==> config.mk <==
export PLATFORM = asap7
export DESIGN_NAME = pipelined_adder
export DESIGN_NICKNAME = d
export VERILOG_FILES = /design/src/rtl/pipelined_adder.sv
export SDC_FILE = /design/constraint.sdc
export NUM_CORES = 1
export LEC_CHECK = 0
export BUFFER_PORTS_ARGS = -buffer_cell BUFx2_ASAP7_75t_R
export CORE_UTILIZATION = 50
export CORNER = WC
export DETAILED_ROUTE_END_ITERATION = 6
export PLACE_DENSITY = 0.85
export SYNTH_ARGS = -nofsm -noshare
export SYNTH_HDL_FRONTEND = slang
export SYNTH_SLANG_ARGS = --single-unit
==> constraint.sdc <==
# times in ps, capacitances in fF
create_clock -name Clock_In -period 383 [get_ports Clock_In]
set_input_delay 0 -clock Clock_In [delete_from_list [all_inputs] [get_ports Clock_In]]
set_output_delay 0 -clock Clock_In [all_outputs]
set_load 1 [all_outputs]
==> src/rtl/pipelined_adder.sv <==
// Pipelined adder: {Carry_Out, Sum_Out} = A + B + Carry_In, with the carry chain split into STAGES
// registered slices. Define PIPELINED_ADDER_OVERFLOW_EN to add the signed-overflow output Overflow_Out.
module pipelined_adder #(
    parameter int DATA_WIDTH = 16,
    parameter int STAGES     = 4
) (
    input  logic                  Clock_In,
    input  logic                  Reset_n_In,
    input  logic [DATA_WIDTH-1:0] Data_A_In,
    input  logic [DATA_WIDTH-1:0] Data_B_In,
    input  logic                  Carry_In,
    input  logic                  Valid_In,
    output logic                  Ready_Out,
    output logic [DATA_WIDTH-1:0] Sum_Out,
    output logic                  Carry_Out,
    output logic                  Valid_Out,
    input  logic                  Ready_In
`ifdef PIPELINED_ADDER_OVERFLOW_EN
    ,
    output logic                  Overflow_Out
`endif
);

    localparam int SLICE_W = DATA_WIDTH / STAGES;

    // Handshake: a word moves on any edge where valid & ready are both high; valid never waits on
    // ready. The whole pipe advances as one unit, so ready upstream is just "output free or drained".
    logic adv;
    logic accept;

    assign adv       = Ready_In | ~Valid_Out;
    assign Ready_Out = adv;
    assign accept    = Valid_In & adv;

    // Inputs to the last slice, whether it comes from the ports or from the previous stage.
    logic [SLICE_W-1:0]    fin_a;
    logic [SLICE_W-1:0]    fin_b;
    logic                  fin_c;
    logic                  fin_v;
    logic [SLICE_W:0]      fin_slice;
    logic [DATA_WIDTH-1:0] fin_sum;

    // Intermediate stages: each adds one slice, drops the consumed operand bits and appends its
    // sum slice to the finished lower bits carried alongside.
    for (genvar k = 0; k < STAGES - 1; k++) begin : g_mid
        localparam int RW = DATA_WIDTH - k * SLICE_W;

        logic [RW-1:0]            a_in;
        logic [RW-1:0]            b_in;
        logic                     c_in;
        logic                     v_in;
        logic [SLICE_W:0]         slice_sum;
        logic [(k+1)*SLICE_W-1:0] s_d;
        logic [(k+1)*SLICE_W-1:0] s_q;
        logic [RW-SLICE_W-1:0]    ra_q;
        logic [RW-SLICE_W-1:0]    rb_q;
        logic                     c_q;
        logic                     v_q;

        if (k == 0) begin : g_first
            assign a_in = Data_A_In;
            assign b_in = Data_B_In;
            assign c_in = Carry_In;
            assign v_in = accept;
            assign s_d  = slice_sum[SLICE_W-1:0];
        end else begin : g_next
            assign a_in = g_mid[k-1].ra_q;
            assign b_in = g_mid[k-1].rb_q;
            assign c_in = g_mid[k-1].c_q;
            assign v_in = g_mid[k-1].v_q;
            assign s_d  = {slice_sum[SLICE_W-1:0], g_mid[k-1].s_q};
        end

        assign slice_sum = {1'b0, a_in[SLICE_W-1:0]} + {1'b0, b_in[SLICE_W-1:0]}
                         + {{SLICE_W{1'b0}}, c_in};

        always_ff @(posedge Clock_In or negedge Reset_n_In) begin
            if (!Reset_n_In) begin
                v_q  <= 1'b0;
                c_q  <= 1'b0;
                s_q  <= '0;
                ra_q <= '0;
                rb_q <= '0;
            end else if (adv) begin
                v_q  <= v_in;
                c_q  <= slice_sum[SLICE_W];
                s_q  <= s_d;
                ra_q <= a_in[RW-1:SLICE_W];
                rb_q <= b_in[RW-1:SLICE_W];
            end
        end
    end

    if (STAGES == 1) begin : g_single
        assign fin_a   = Data_A_In;
        assign fin_b   = Data_B_In;
        assign fin_c   = Carry_In;
        assign fin_v   = accept;
        assign fin_sum = fin_slice[SLICE_W-1:0];
    end else begin : g_multi
        assign fin_a   = g_mid[STAGES-2].ra_q;
        assign fin_b   = g_mid[STAGES-2].rb_q;
        assign fin_c   = g_mid[STAGES-2].c_q;
        assign fin_v   = g_mid[STAGES-2].v_q;
        assign fin_sum = {fin_slice[SLICE_W-1:0], g_mid[STAGES-2].s_q};
    end

    assign fin_slice = {1'b0, fin_a} + {1'b0, fin_b} + {{SLICE_W{1'b0}}, fin_c};

    // Output stage: the top slice completes here, so every result bit leaves from a flop together.
    always_ff @(posedge Clock_In or negedge Reset_n_In) begin
        if (!Reset_n_In) begin
            Valid_Out <= 1'b0;
            Carry_Out <= 1'b0;
            Sum_Out   <= '0;
        end else if (adv) begin
            Valid_Out <= fin_v;
            Carry_Out <= fin_slice[SLICE_W];
            Sum_Out   <= fin_sum;
        end
    end

`ifdef PIPELINED_ADDER_OVERFLOW_EN
    // Signed overflow: operands agree in sign but the result sign differs.
    logic ovf_d;

    assign ovf_d = (fin_a[SLICE_W-1] == fin_b[SLICE_W-1])
                 & (fin_slice[SLICE_W-1] != fin_a[SLICE_W-1]);

    always_ff @(posedge Clock_In or negedge Reset_n_In) begin
        if (!Reset_n_In) begin
            Overflow_Out <= 1'b0;
        end else if (adv) begin
            Overflow_Out <= ovf_d;
        end
    end
`endif

endmodule
==> results of run 1 <==
-- flip-flops by register name, indices dropped and copies added, names as in the netlist --
register    flops
fin_c           1
g_mid.c_q       2
g_mid.ra_q     20
Valid_Out       1
fin_b           4
g_mid.s_q      24
Carry_Out       1
g_mid.v_q       2
fin_a           4
Sum_Out        16
fin_v           1
g_mid.rb_q     20
-- where the power goes --
part           switching, W  total [W]  internal, W
clock             0.0000689   0.000120    0.0000515
combinational      0.000197   0.000462     0.000264
sequential        0.0000742   0.000452     0.000378
total              0.000341    0.00103     0.000693
-- critical path, stage by stage (launching register included) --
cell and delay [ps]:
DFFASRHQNx1_ASAP7_75t_R 99, INVx1_ASAP7_75t_R 29, FAx1_ASAP7_75t_R 34, INVx1_ASAP7_75t_R 29, FAx1_ASAP7_75t_R 40, MAJx2_ASAP7_75t_R 51, MAJx2_ASAP7_75t_R 41, NAND2x1_ASAP7_75t_R 16
OA21x2_ASAP7_75t_R 33
-- cells in the final DEF (no fill, tap or decap) --
| master | n |
|---|---|
| OA211x2_ASAP7_75t_R | 1 |
| BUFx10_ASAP7_75t_R | 1 |
| NAND2x1_ASAP7_75t_R | 31 |
| BUFx2_ASAP7_75t_R | 165 |
| NOR2x1_ASAP7_75t_R | 25 |
| FAx1_ASAP7_75t_R | 8 |
| NOR2x2_ASAP7_75t_R | 1 |
| XOR2x2_ASAP7_75t_R | 5 |
| AND2x2_ASAP7_75t_R | 42 |
| XNOR2x2_ASAP7_75t_R | 10 |
| OAI21x1_ASAP7_75t_R | 2 |
| BUFx6f_ASAP7_75t_R | 7 |
| MAJx2_ASAP7_75t_R | 14 |
| OR3x1_ASAP7_75t_R | 1 |
| AO21x1_ASAP7_75t_R | 29 |
| BUFx4_ASAP7_75t_R | 10 |
| INVx2_ASAP7_75t_R | 5 |
| OR2x2_ASAP7_75t_R | 1 |
| TIEHIx1_ASAP7_75t_R | 96 |
| BUFx3_ASAP7_75t_R | 6 |
| AOI21x1_ASAP7_75t_R | 39 |
| OA21x2_ASAP7_75t_R | 27 |
| AND3x1_ASAP7_75t_R | 1 |
| DFFASRHQNx1_ASAP7_75t_R | 96 |
| INVx8_ASAP7_75t_R | 1 |
| INVx1_ASAP7_75t_R | 29 |
| INVx4_ASAP7_75t_R | 1 |
-- metrics by stage --
| stage | std cells | power [W] |
|---|---|---|
| after floorplan | 485 | 0.000807 |
| after global placement | 619 | 0.000873 |
| after detailed placement | 619 | 0.000885 |
| after CTS | 732 | 0.00103 |
| after global routing | 736 | 0.00107 |
| final | 736 | 0.00103 |
-- routing by layer --
metal,vias up,routed length (um)
M2,2385,384
M4,53,79
M6,0,0
M7,-,0
M1,1639,-
M3,198,609
M5,0,55
-- logic make-up after synthesis --
kind of cell,synth area share (%)
DFF,56.1
xor gates and xnor gates,3.71
AOI/OAI and AO/OA,15.7
adders and majority gates,5.35
and+or+nand+nor,13.9
buffers and inverters,5.15
other,0.0675
-- timing repair --
action,in CTS,in global routing
gates cloned,0,1
endpoints found under the hold margin,78,0
setup buffers,1,3
hold buffers,97,0
pin swaps,4,8
resized for setup,3,2
setup endpoints to repair,8,11
-- final cells by class --
cell class                 count  area (um^2)
tie                           96         4.20
tap                           82         2.39
clock buffer                  15         1.49
timing repair buffer         174         13.3
timing repair inverter         1       0.0875
multi-input combinational    237         25.0
fill                         591         40.9
sequential                    96         36.4
inverter                      35         1.71
-- worst paths after layout --
| kind | end | slack, ps | cells after the start |
|---|---|---|---|
| min in group Clock_In | g_mid[0].rb_q[1] | 7 | 6 |
| setup reg to reg | Carry_Out | -16 | 8 |
| max in group asynchronous | g_mid[2].s_q[2] | 290 | 4 |
| hold / removal | fin_c | 3 | 4 |
| setup / recovery | Carry_Out | -16 | 8 |
| hold reg to reg | g_mid[2].s_q[0] | 76 | 1 |
==> metrics, run 1 <==
IO buf count=55; category of the worst setup path capture point=register; post-layout minimum cycle time=399 ps; diode insertion count for antenna repair=0; largest fanout on the critical path=2; Tcrit/Tclk final=104%; Leakage=741 nW; final hold vios=0; routed len/inst=1.53 um; die width=about 13 um; Worst setup startpoint=fin_c; Gate Count Post-Synth=390; top achievable clock speed=between 2000 and 3000 MHz; vias in the first global route=4231; GR M2 Demand/Resource=roughly 17%; global route hottest layer=M3; setup slack at placement=-17.6 ps; final core occ=~67%; relative area change from synthesis to final layout=30.5%; cell accounting for the most synthesized area=DFFASRHQNx1_ASAP7_75t_R; Max IR drop VDD=3880 uV; M4 usage=1.69%; number of max-capacitance violations reported=0; mean number of vias per cell=5.81; total clock sinks=96; Netlist Area Pre-Place=around 65 um^2; WS Path Type=register to register; Yosys Warn Count=1; leading cell type by number of instances after synthesis=DFFASRHQNx1_ASAP7_75t_R; largest net degree at the start of global routing=46; DP Wirelength=709 um; die area=179 um^2; clock latency at the later pin of the worst-skew pair=94 ps; WP data arrival=466 ps; cell area after placement=75.6 um^2; layout cell share with drive strength beyond 1=45.4%; Starting DRT DRC Count=174; number of primary I/O pins=56; cts bufs inserted=9; number of detailed-routing iterations run before antenna repair=3; final-stage net count=695; Hold Worst Slack=3.00 ps; routability cong.=0.520; antenna-violating nets left=0; effective utilization at floorplan=approximately half; nature of the critical path startpoint=register; TritonCTS clock tree=built; detailed-route wire length=1130 um; number of register bits inferred by synthesis=96; post-route worst setup slack=-16.2 ps; M3 Use GR=17.6%; buffer depth of the longest clock path=2; post-synthesis area per instance=0.166 um^2; slew at the pin closest to its max-slew limit=roughly 240 ps; portion of synthesized cell area occupied by the leading cell type=56.1%; run status=finished, violations left; library cells used by synthesis=24; fraction of registers with async set/reset=100%; Data required, critical path=between 400 and 500 ps; Row Count=41; sequential fraction of the synthesis area=between 50% and 60%; RSZ-0062 raised after global routing=yes; overall overflow remaining after global route=0; Relative slew margins=24.1%; violated checks=negative setup slack; overall track demand over capacity in global routing=8.16%; setup TNS=-90.3 ps; buffer cell driving the clock tree root=BUFx4_ASAP7_75t_R; beginning of the worst register-to-register path=fin_c; P per Cell Area=between 10000 and 15000 nW/um^2; floorplan core area=126 um^2; final setup violation count=8; worst min-delay path class=primary input to asynchronous set/reset pin; wire length of the first global-routing pass=around 1900 um; primary flip-flop cell chosen by synthesis mapping=DFFASRHQNx1_ASAP7_75t_R; post-route cell area=84.6 um^2; H-tree depth=3; Worst Clk Skew=5.81 ps; via count=about 4300; synth cell count leaders=DFFASRHQNx1_ASAP7_75t_R, AND2x2_ASAP7_75t_R, AOI21x1_ASAP7_75t_R; Die Ht=13.4 um; number of remaining DRC errors=0; final count of pins violating max slew=0; dominant cells by area after synthesis=DFFASRHQNx1_ASAP7_75t_R, AOI21x1_ASAP7_75t_R, AND2x2_ASAP7_75t_R; Clock Pin Slew Worst Setup and Hold Paths=39 ps
No activity file was read; power rests on OpenSTA's default activity.
==> run 2, diff against run 1 <==
- PLACE_DENSITY: 0.85 -> not set
- PLACE_DENSITY_LB_ADDON: not set -> 0.3
==> run 2 against run 1 <==
  * The run still ends with negative setup slack unresolved
  * Critical endpoint unchanged
  * Clock-buffer cell count stayed put
  * Setup slack better by 0.57 ps
  * Critical path type unchanged
  * Largest power group unchanged
  * Sequential power hardly changed
  * Sequential cell count stayed put
==> metrics, run 2 (synthesis gave the netlist of run 1 again) <==
total of fill cells in the finished design=621; buffer depth of the longest clock path=2; P_sw=0.000337 W; registers with the most flip-flops=g_mid.s_q (24), g_mid.ra_q (20), g_mid.rb_q (20); routed len/inst=1.43 um; die area=179 um^2; overall overflow remaining after global route=0; top achievable clock speed=2510 MHz; Biggest register=g_mid.s_q; cell-internal power=around 0.00072 W; antenna-violating nets left=0; M4 usage=under 10%; Critical Path Max Stage Delay=99 ps; final hold vios=0; worst min-delay path class=primary input to register; Clock Pin Slew Worst Setup and Hold Paths=a little under 40 ps; final-stage net count=between 600 and 700; Worst Clk Skew=6.08 ps; top library cells by usage in the layout, fill and taps aside=BUFx2_ASAP7_75t_R, DFFASRHQNx1_ASAP7_75t_R, TIEHIx1_ASAP7_75t_R; floorplan core area=126 um^2; global route hottest layer=M2; number of detailed-routing iterations run before antenna repair=4; number of max-capacitance violations reported=0; number of cells traversed by the worst hold path=6; slew at the pin closest to its max-slew limit=126 ps; Levels on crit path=8; total clock sinks=between 90 and 100; sequential share of power=between 40% and 50%; number of primary I/O pins=56; Hold Worst Slack=7.62 ps; critical path buffer and inverter count=2; layout cell share with drive strength beyond 1=a little under half; part of the power in combinational logic=43.2%; Pwr Total=0.00106 W; detailed-route wire length=1050 um; IO buf count=55; run status=finished, violations left; overall track demand over capacity in global routing=7.83%; Relative slew margins=60.7%; worst-case reg-to-reg path depth=8; Starting DRT DRC Count=109; relative area change from synthesis to final layout=31.5%; post-route worst setup slack=-15.6 ps; Max IR drop VDD=4220 uV; commonest non-fill, non-tap cell in the layout=BUFx2_ASAP7_75t_R; M3 Use GR=16.0%; nature of the critical path startpoint=register; mean number of vias per cell=around 5.7; GR M2 Demand/Resource=17.2%; P per Cell Area=12400 nW/um^2; family of cells with the greatest summed delay on the critical path=adder cells; Leakage=roughly 760 nW; violated checks=negative setup slack; diode insertion count for antenna repair=0; largest fanout on the critical path=2; cell-by-cell trace of the critical path=INVx1 > FAx1 > INVx1 > FAx1 > MAJx2 > MAJx2 > NAND2x1 > OA21x2; category of the worst setup path capture point=register; Row Count=41; Tcrit/Tclk final=104%; max reg flops=24; buffer cell driving the clock tree root=BUFx4_ASAP7_75t_R; clock latency at the later pin of the worst-skew pair=94 ps; number of remaining DRC errors=0; die width=13.4 um; Slowest cell on crit path=DFFASRHQNx1_ASAP7_75t_R; largest net degree at the start of global routing=49; Data required, critical path=around 450 ps; TritonCTS clock tree=built; final count of pins violating max slew=0; clock group share of total power=between 10% and 20%; WP data arrival=464 ps; setup TNS=-67.3 ps; effective utilization at floorplan=51.6%; wire length of the first global-routing pass=1850 um; post-layout minimum cycle time=399 ps; fraction of power spent switching nets=a little under a third; routability cong.=0.538; RSZ-0062 raised after global routing=yes; H-tree depth=3; via count=4165; Die Ht=13.4 um; vias in the first global route=roughly 4200; DP Wirelength=between 700 and 800 um; cts bufs inserted=9; WS Path Type=register to register; final setup violation count=9
run 2: final cells by class:
| cell class | instances | area (um^2) | area share [%] |
|---|---|---|---|
| tie cells | 96 | 4.20 | 4.93 |
| clock buffers | 15 | 2.08 | 2.45 |
| multi-input cells | 237 | 25.0 | 29.4 |
| well taps | 82 | 2.39 | 2.81 |
| inverters | 35 | 1.71 | 2.00 |
| flip-flops and latches | 96 | 36.4 | 42.7 |
| repair buffers | 172 | 13.4 | 15.7 |
run 2: what timing repair did:
| item | 4_1_cts | 5_1_grt |
|---|---|---|
| endpoints found under the setup margin | 7 | 8 |
| hold endpoints to repair | 87 | 4 |
| pin swaps | 4 | 3 |
| hold buffers | 97 | 2 |
| setup buffers | 0 | 2 |
run 2: path summary, 6_finish.rpt:
| kind | startpoint | end | slack [ps] |
|---|---|---|---|
| max | fin_c | Carry_Out | -16 |
| min | Data_A_In[5] | g_mid[0].ra_q[1] | 8 |
| max reg2reg | fin_c | Carry_Out | -16 |
| min reg2reg | g_mid[1].rb_q[7] | fin_b[3] | 76 |
| max in group asynchronous | Reset_n_In | g_mid[0].ra_q[6] | 302 |
| min in group asynchronous | Reset_n_In | Sum_Out[0] | 25 |
run 2: metrics by stage:
stage | setup WS, ps | cells | cell area, um^2 | utilization, %
4_1_cts | -20.8 | 729 | 84.9 | 67.6
6_report | -15.6 | 733 | 85.2 | 67.9
3_3_place_gp | -3.86 | 617 | 75.6 | 60.2
3_5_place_dp | -14.3 | 617 | 75.6 | 60.2
2_1_floorplan | -2.45 | 485 | 69.0 | -
5_1_grt | -31.0 | 733 | 85.2 | 67.9
run 2: worst min-delay path, cell delays in order:
cell and delay [ps]:
BUFx2_ASAP7_75t_R 23, BUFx2_ASAP7_75t_R 26, BUFx2_ASAP7_75t_R 27, NAND2x1_ASAP7_75t_R 16, BUFx2_ASAP7_75t_R 27, OAI21x1_ASAP7_75t_R 10
run 2: power by group through the flow:
| stage | clock network [W] | logic, W | registers [W] |
|---|---|---|---|
| 3_5_place_dp | 0 | 0.000427 | 0.000458 |
| 2_1_floorplan | 0 | 0.000360 | 0.000447 |
| 4_1_cts | 0.000153 | 0.000457 | 0.000451 |
| 6_report | 0.000152 | 0.000458 | 0.000451 |
| 5_1_grt | 0.000160 | 0.000484 | 0.000458 |
| 3_3_place_gp | 0 | 0.000420 | 0.000455 |
run 2: routing by layer:
metal	part of all wire, %	wire, um	vias to the layer above
M4	7.4	78	52
M7	0	0	-
M1	-	-	1632
M2	36	379	2295
M5	4.3	45	0
M3	52	544	186
M6	0	0	0
==> run 3, diff against run 2 <==
- CORE_UTILIZATION: 50 -> 44
==> run 3 against run 2 <==
  * The run still ends with negative setup slack unresolved
  * Wire length rose by 1.8%
  * Clock power fell by 17%
  * Clock skew rose by 1.1 ps
  * Maximum frequency barely moved
  * Global-route usage fell by 0.84 points
  * Hold slack got worse by 2.7 ps
  * Register-to-register slack barely moved
  * Cell count rose by 1.2%
  * Cell area fell by 0.29%
  * Total power fell by 2.1%
  * Sequential power barely moved
  * Combinational power barely moved
  * Critical endpoint unchanged
==> metrics, run 3 (synthesis gave the netlist of run 1 again) <==
cts bufs inserted=9; total of fill cells in the finished design=748; detailed-route wire length=1070 um; final setup violation count=7; die area=200 um^2; layout cell share with drive strength beyond 1=45.7%; total area of sequential cells=36.4 um^2; die width=14.1 um; commonest non-fill, non-tap cell in the layout=BUFx2_ASAP7_75t_R; Max IR drop VDD=2880 uV; cell area after placement=75.7 um^2; Hold Worst Slack=4.95 ps; largest net degree at the start of global routing=41; slew at the pin closest to its max-slew limit=approximately 120 ps; number of remaining DRC errors=0; clock latency at the later pin of the worst-skew pair=94 ps; Row Count=44; WP data arrival=463 ps; worst min-delay path class=primary input to register; Worst Clk Skew=7.19 ps; number of detailed-routing iterations run before antenna repair=4; buffer depth of the longest clock path=2; largest fanout on the critical path=2; category of the worst setup path capture point=register; total clock sinks=96; WS Path Type=register to register; wire length of the first global-routing pass=~1800 um; TritonCTS clock tree=built; post-layout minimum cycle time=398 ps; DP Wirelength=703 um; area used by multi-input combinational logic=25.0 um^2; top library cells by usage in the layout, fill and taps aside=BUFx2_ASAP7_75t_R, DFFASRHQNx1_ASAP7_75t_R, TIEHIx1_ASAP7_75t_R; RSZ-0062 raised after global routing=yes; post-route worst setup slack=-15.3 ps; nature of the critical path startpoint=register; Worst Min Path Start=Data_B_In[1]; Leakage=745 nW; number of max-capacitance violations reported=0; diode insertion count for antenna repair=0; buffer cell driving the clock tree root=BUFx4_ASAP7_75t_R; run status=finished, violations left; registers with the most flip-flops=g_mid.s_q (24), g_mid.ra_q (20), g_mid.rb_q (20); number of primary I/O pins=56; Clock Pin Slew Worst Setup and Hold Paths=just under 40 ps; top achievable clock speed=roughly 2500 MHz; Relative slew margins=61.9%; final-stage net count=between 600 and 700; routed len/inst=1.44 um; effective utilization at floorplan=45.1%; Die Ht=14.1 um; setup slack at placement=-11.8 ps; final hold vios=0; mean number of vias per cell=5.68; overall overflow remaining after global route=0; antenna-violating nets left=0; vias in the first global route=just over 4000; max reg flops=24; Worst setup startpoint=fin_b[0]; relative area change from synthesis to final layout=31.1%; beginning of the worst register-to-register path=fin_b[0]; H-tree depth=3; IO buf count=55; P per Cell Area=12200 nW/um^2; floorplan core area=between 100 and 150 um^2; violated checks=negative setup slack; Biggest register=g_mid.s_q; Data required, critical path=447 ps; post-route cell area=85.0 um^2; final count of pins violating max slew=0; setup TNS=-58.1 ps; via count=4217; routability cong.=0.524; Starting DRT DRC Count=117; overall track demand over capacity in global routing=6.99%; Tcrit/Tclk final=104%
run 3: cell count changes in the layout (fill, tap and decap cells not counted):
cell	change
BUFx2_ASAP7_75t_R	+9
BUFx6f_ASAP7_75t_R	-4
BUFx10_ASAP7_75t_R	-3
INVx1_ASAP7_75t_R	-2
INVx2_ASAP7_75t_R	+2
INVx4_ASAP7_75t_R	+1
run 3: worst paths after layout:
| kind | to | slack [ps] | cells after the start |
|---|---|---|---|
| max in group asynchronous | g_mid[1].rb_q[2] | 324 | 5 |
| hold / removal | g_mid[0].s_q[1] | 5 | 5 |
| min in group asynchronous | fin_a[0] | 11 | 5 |
| setup reg to reg | Carry_Out | -15 | 8 |
| hold reg to reg | g_mid[2].s_q[4] | 75 | 1 |
| setup / recovery | Carry_Out | -15 | 8 |
run 3: layout make-up:
type	instances	area share, %
clock buffers	13	1.82
inverters	35	2.04
multi-input cells	237	29.5
flip-flops and latches	96	42.8
well taps	88	3.02
tie cells	96	4.94
repair buffers	176	15.8
repair inverters	1	0.103
run 3: through the flow:
step / total power (W) / instances / utilization [%]
after detailed placement: 0.000883 / 625 / 52.7
final: 0.00104 / 742 / 59.1
after global placement: 0.000876 / 625 / 52.7
after CTS: 0.00104 / 737 / 58.9
after global routing: 0.00108 / 742 / 59.1
after floorplan: 0.000807 / 485 / -
run 3: per-layer routing:
metal  global-route usage (%)  vias up  part of all wire (%)  wire, um
M1                          -     1640                     -         -
M2                       15.7     2373                    38       410
M3                       13.9      162                    51       542
M4                       1.79       42                   6.2        66
M5                       3.05        0                   4.3        46
M6                          0        0                     0         0
M7                          0        -                     0         0
run 3: report_power, final:
group / switching [W] / total (W) / internal [W] / leakage (nW)
logic: 0.000196 / 0.000461 / 0.000265 / 473
clock network: 0.0000690 / 0.000126 / 0.0000574 / 26.6
registers: 0.0000728 / 0.000450 / 0.000377 / 245
total: 0.000337 / 0.00104 / 0.000700 / 745
run 3: timing repair:
action                                  in CTS  in global routing
endpoints found under the setup margin       7                  8
setup buffers                                1                  4
endpoints found under the hold margin       80                  0
pin swaps                                    5                  4
cloned                                       0                  1
hold buffers                                98                  0
run 3: worst max-delay path: stages, from the launching register on:
cell,delay [ps]
DFFASRHQNx1_ASAP7_75t_R,98
INVx2_ASAP7_75t_R,25
FAx1_ASAP7_75t_R,36
INVx1_ASAP7_75t_R,30
FAx1_ASAP7_75t_R,39
MAJx2_ASAP7_75t_R,50
MAJx2_ASAP7_75t_R,41
NAND2x1_ASAP7_75t_R,16
OA21x2_ASAP7_75t_R,34
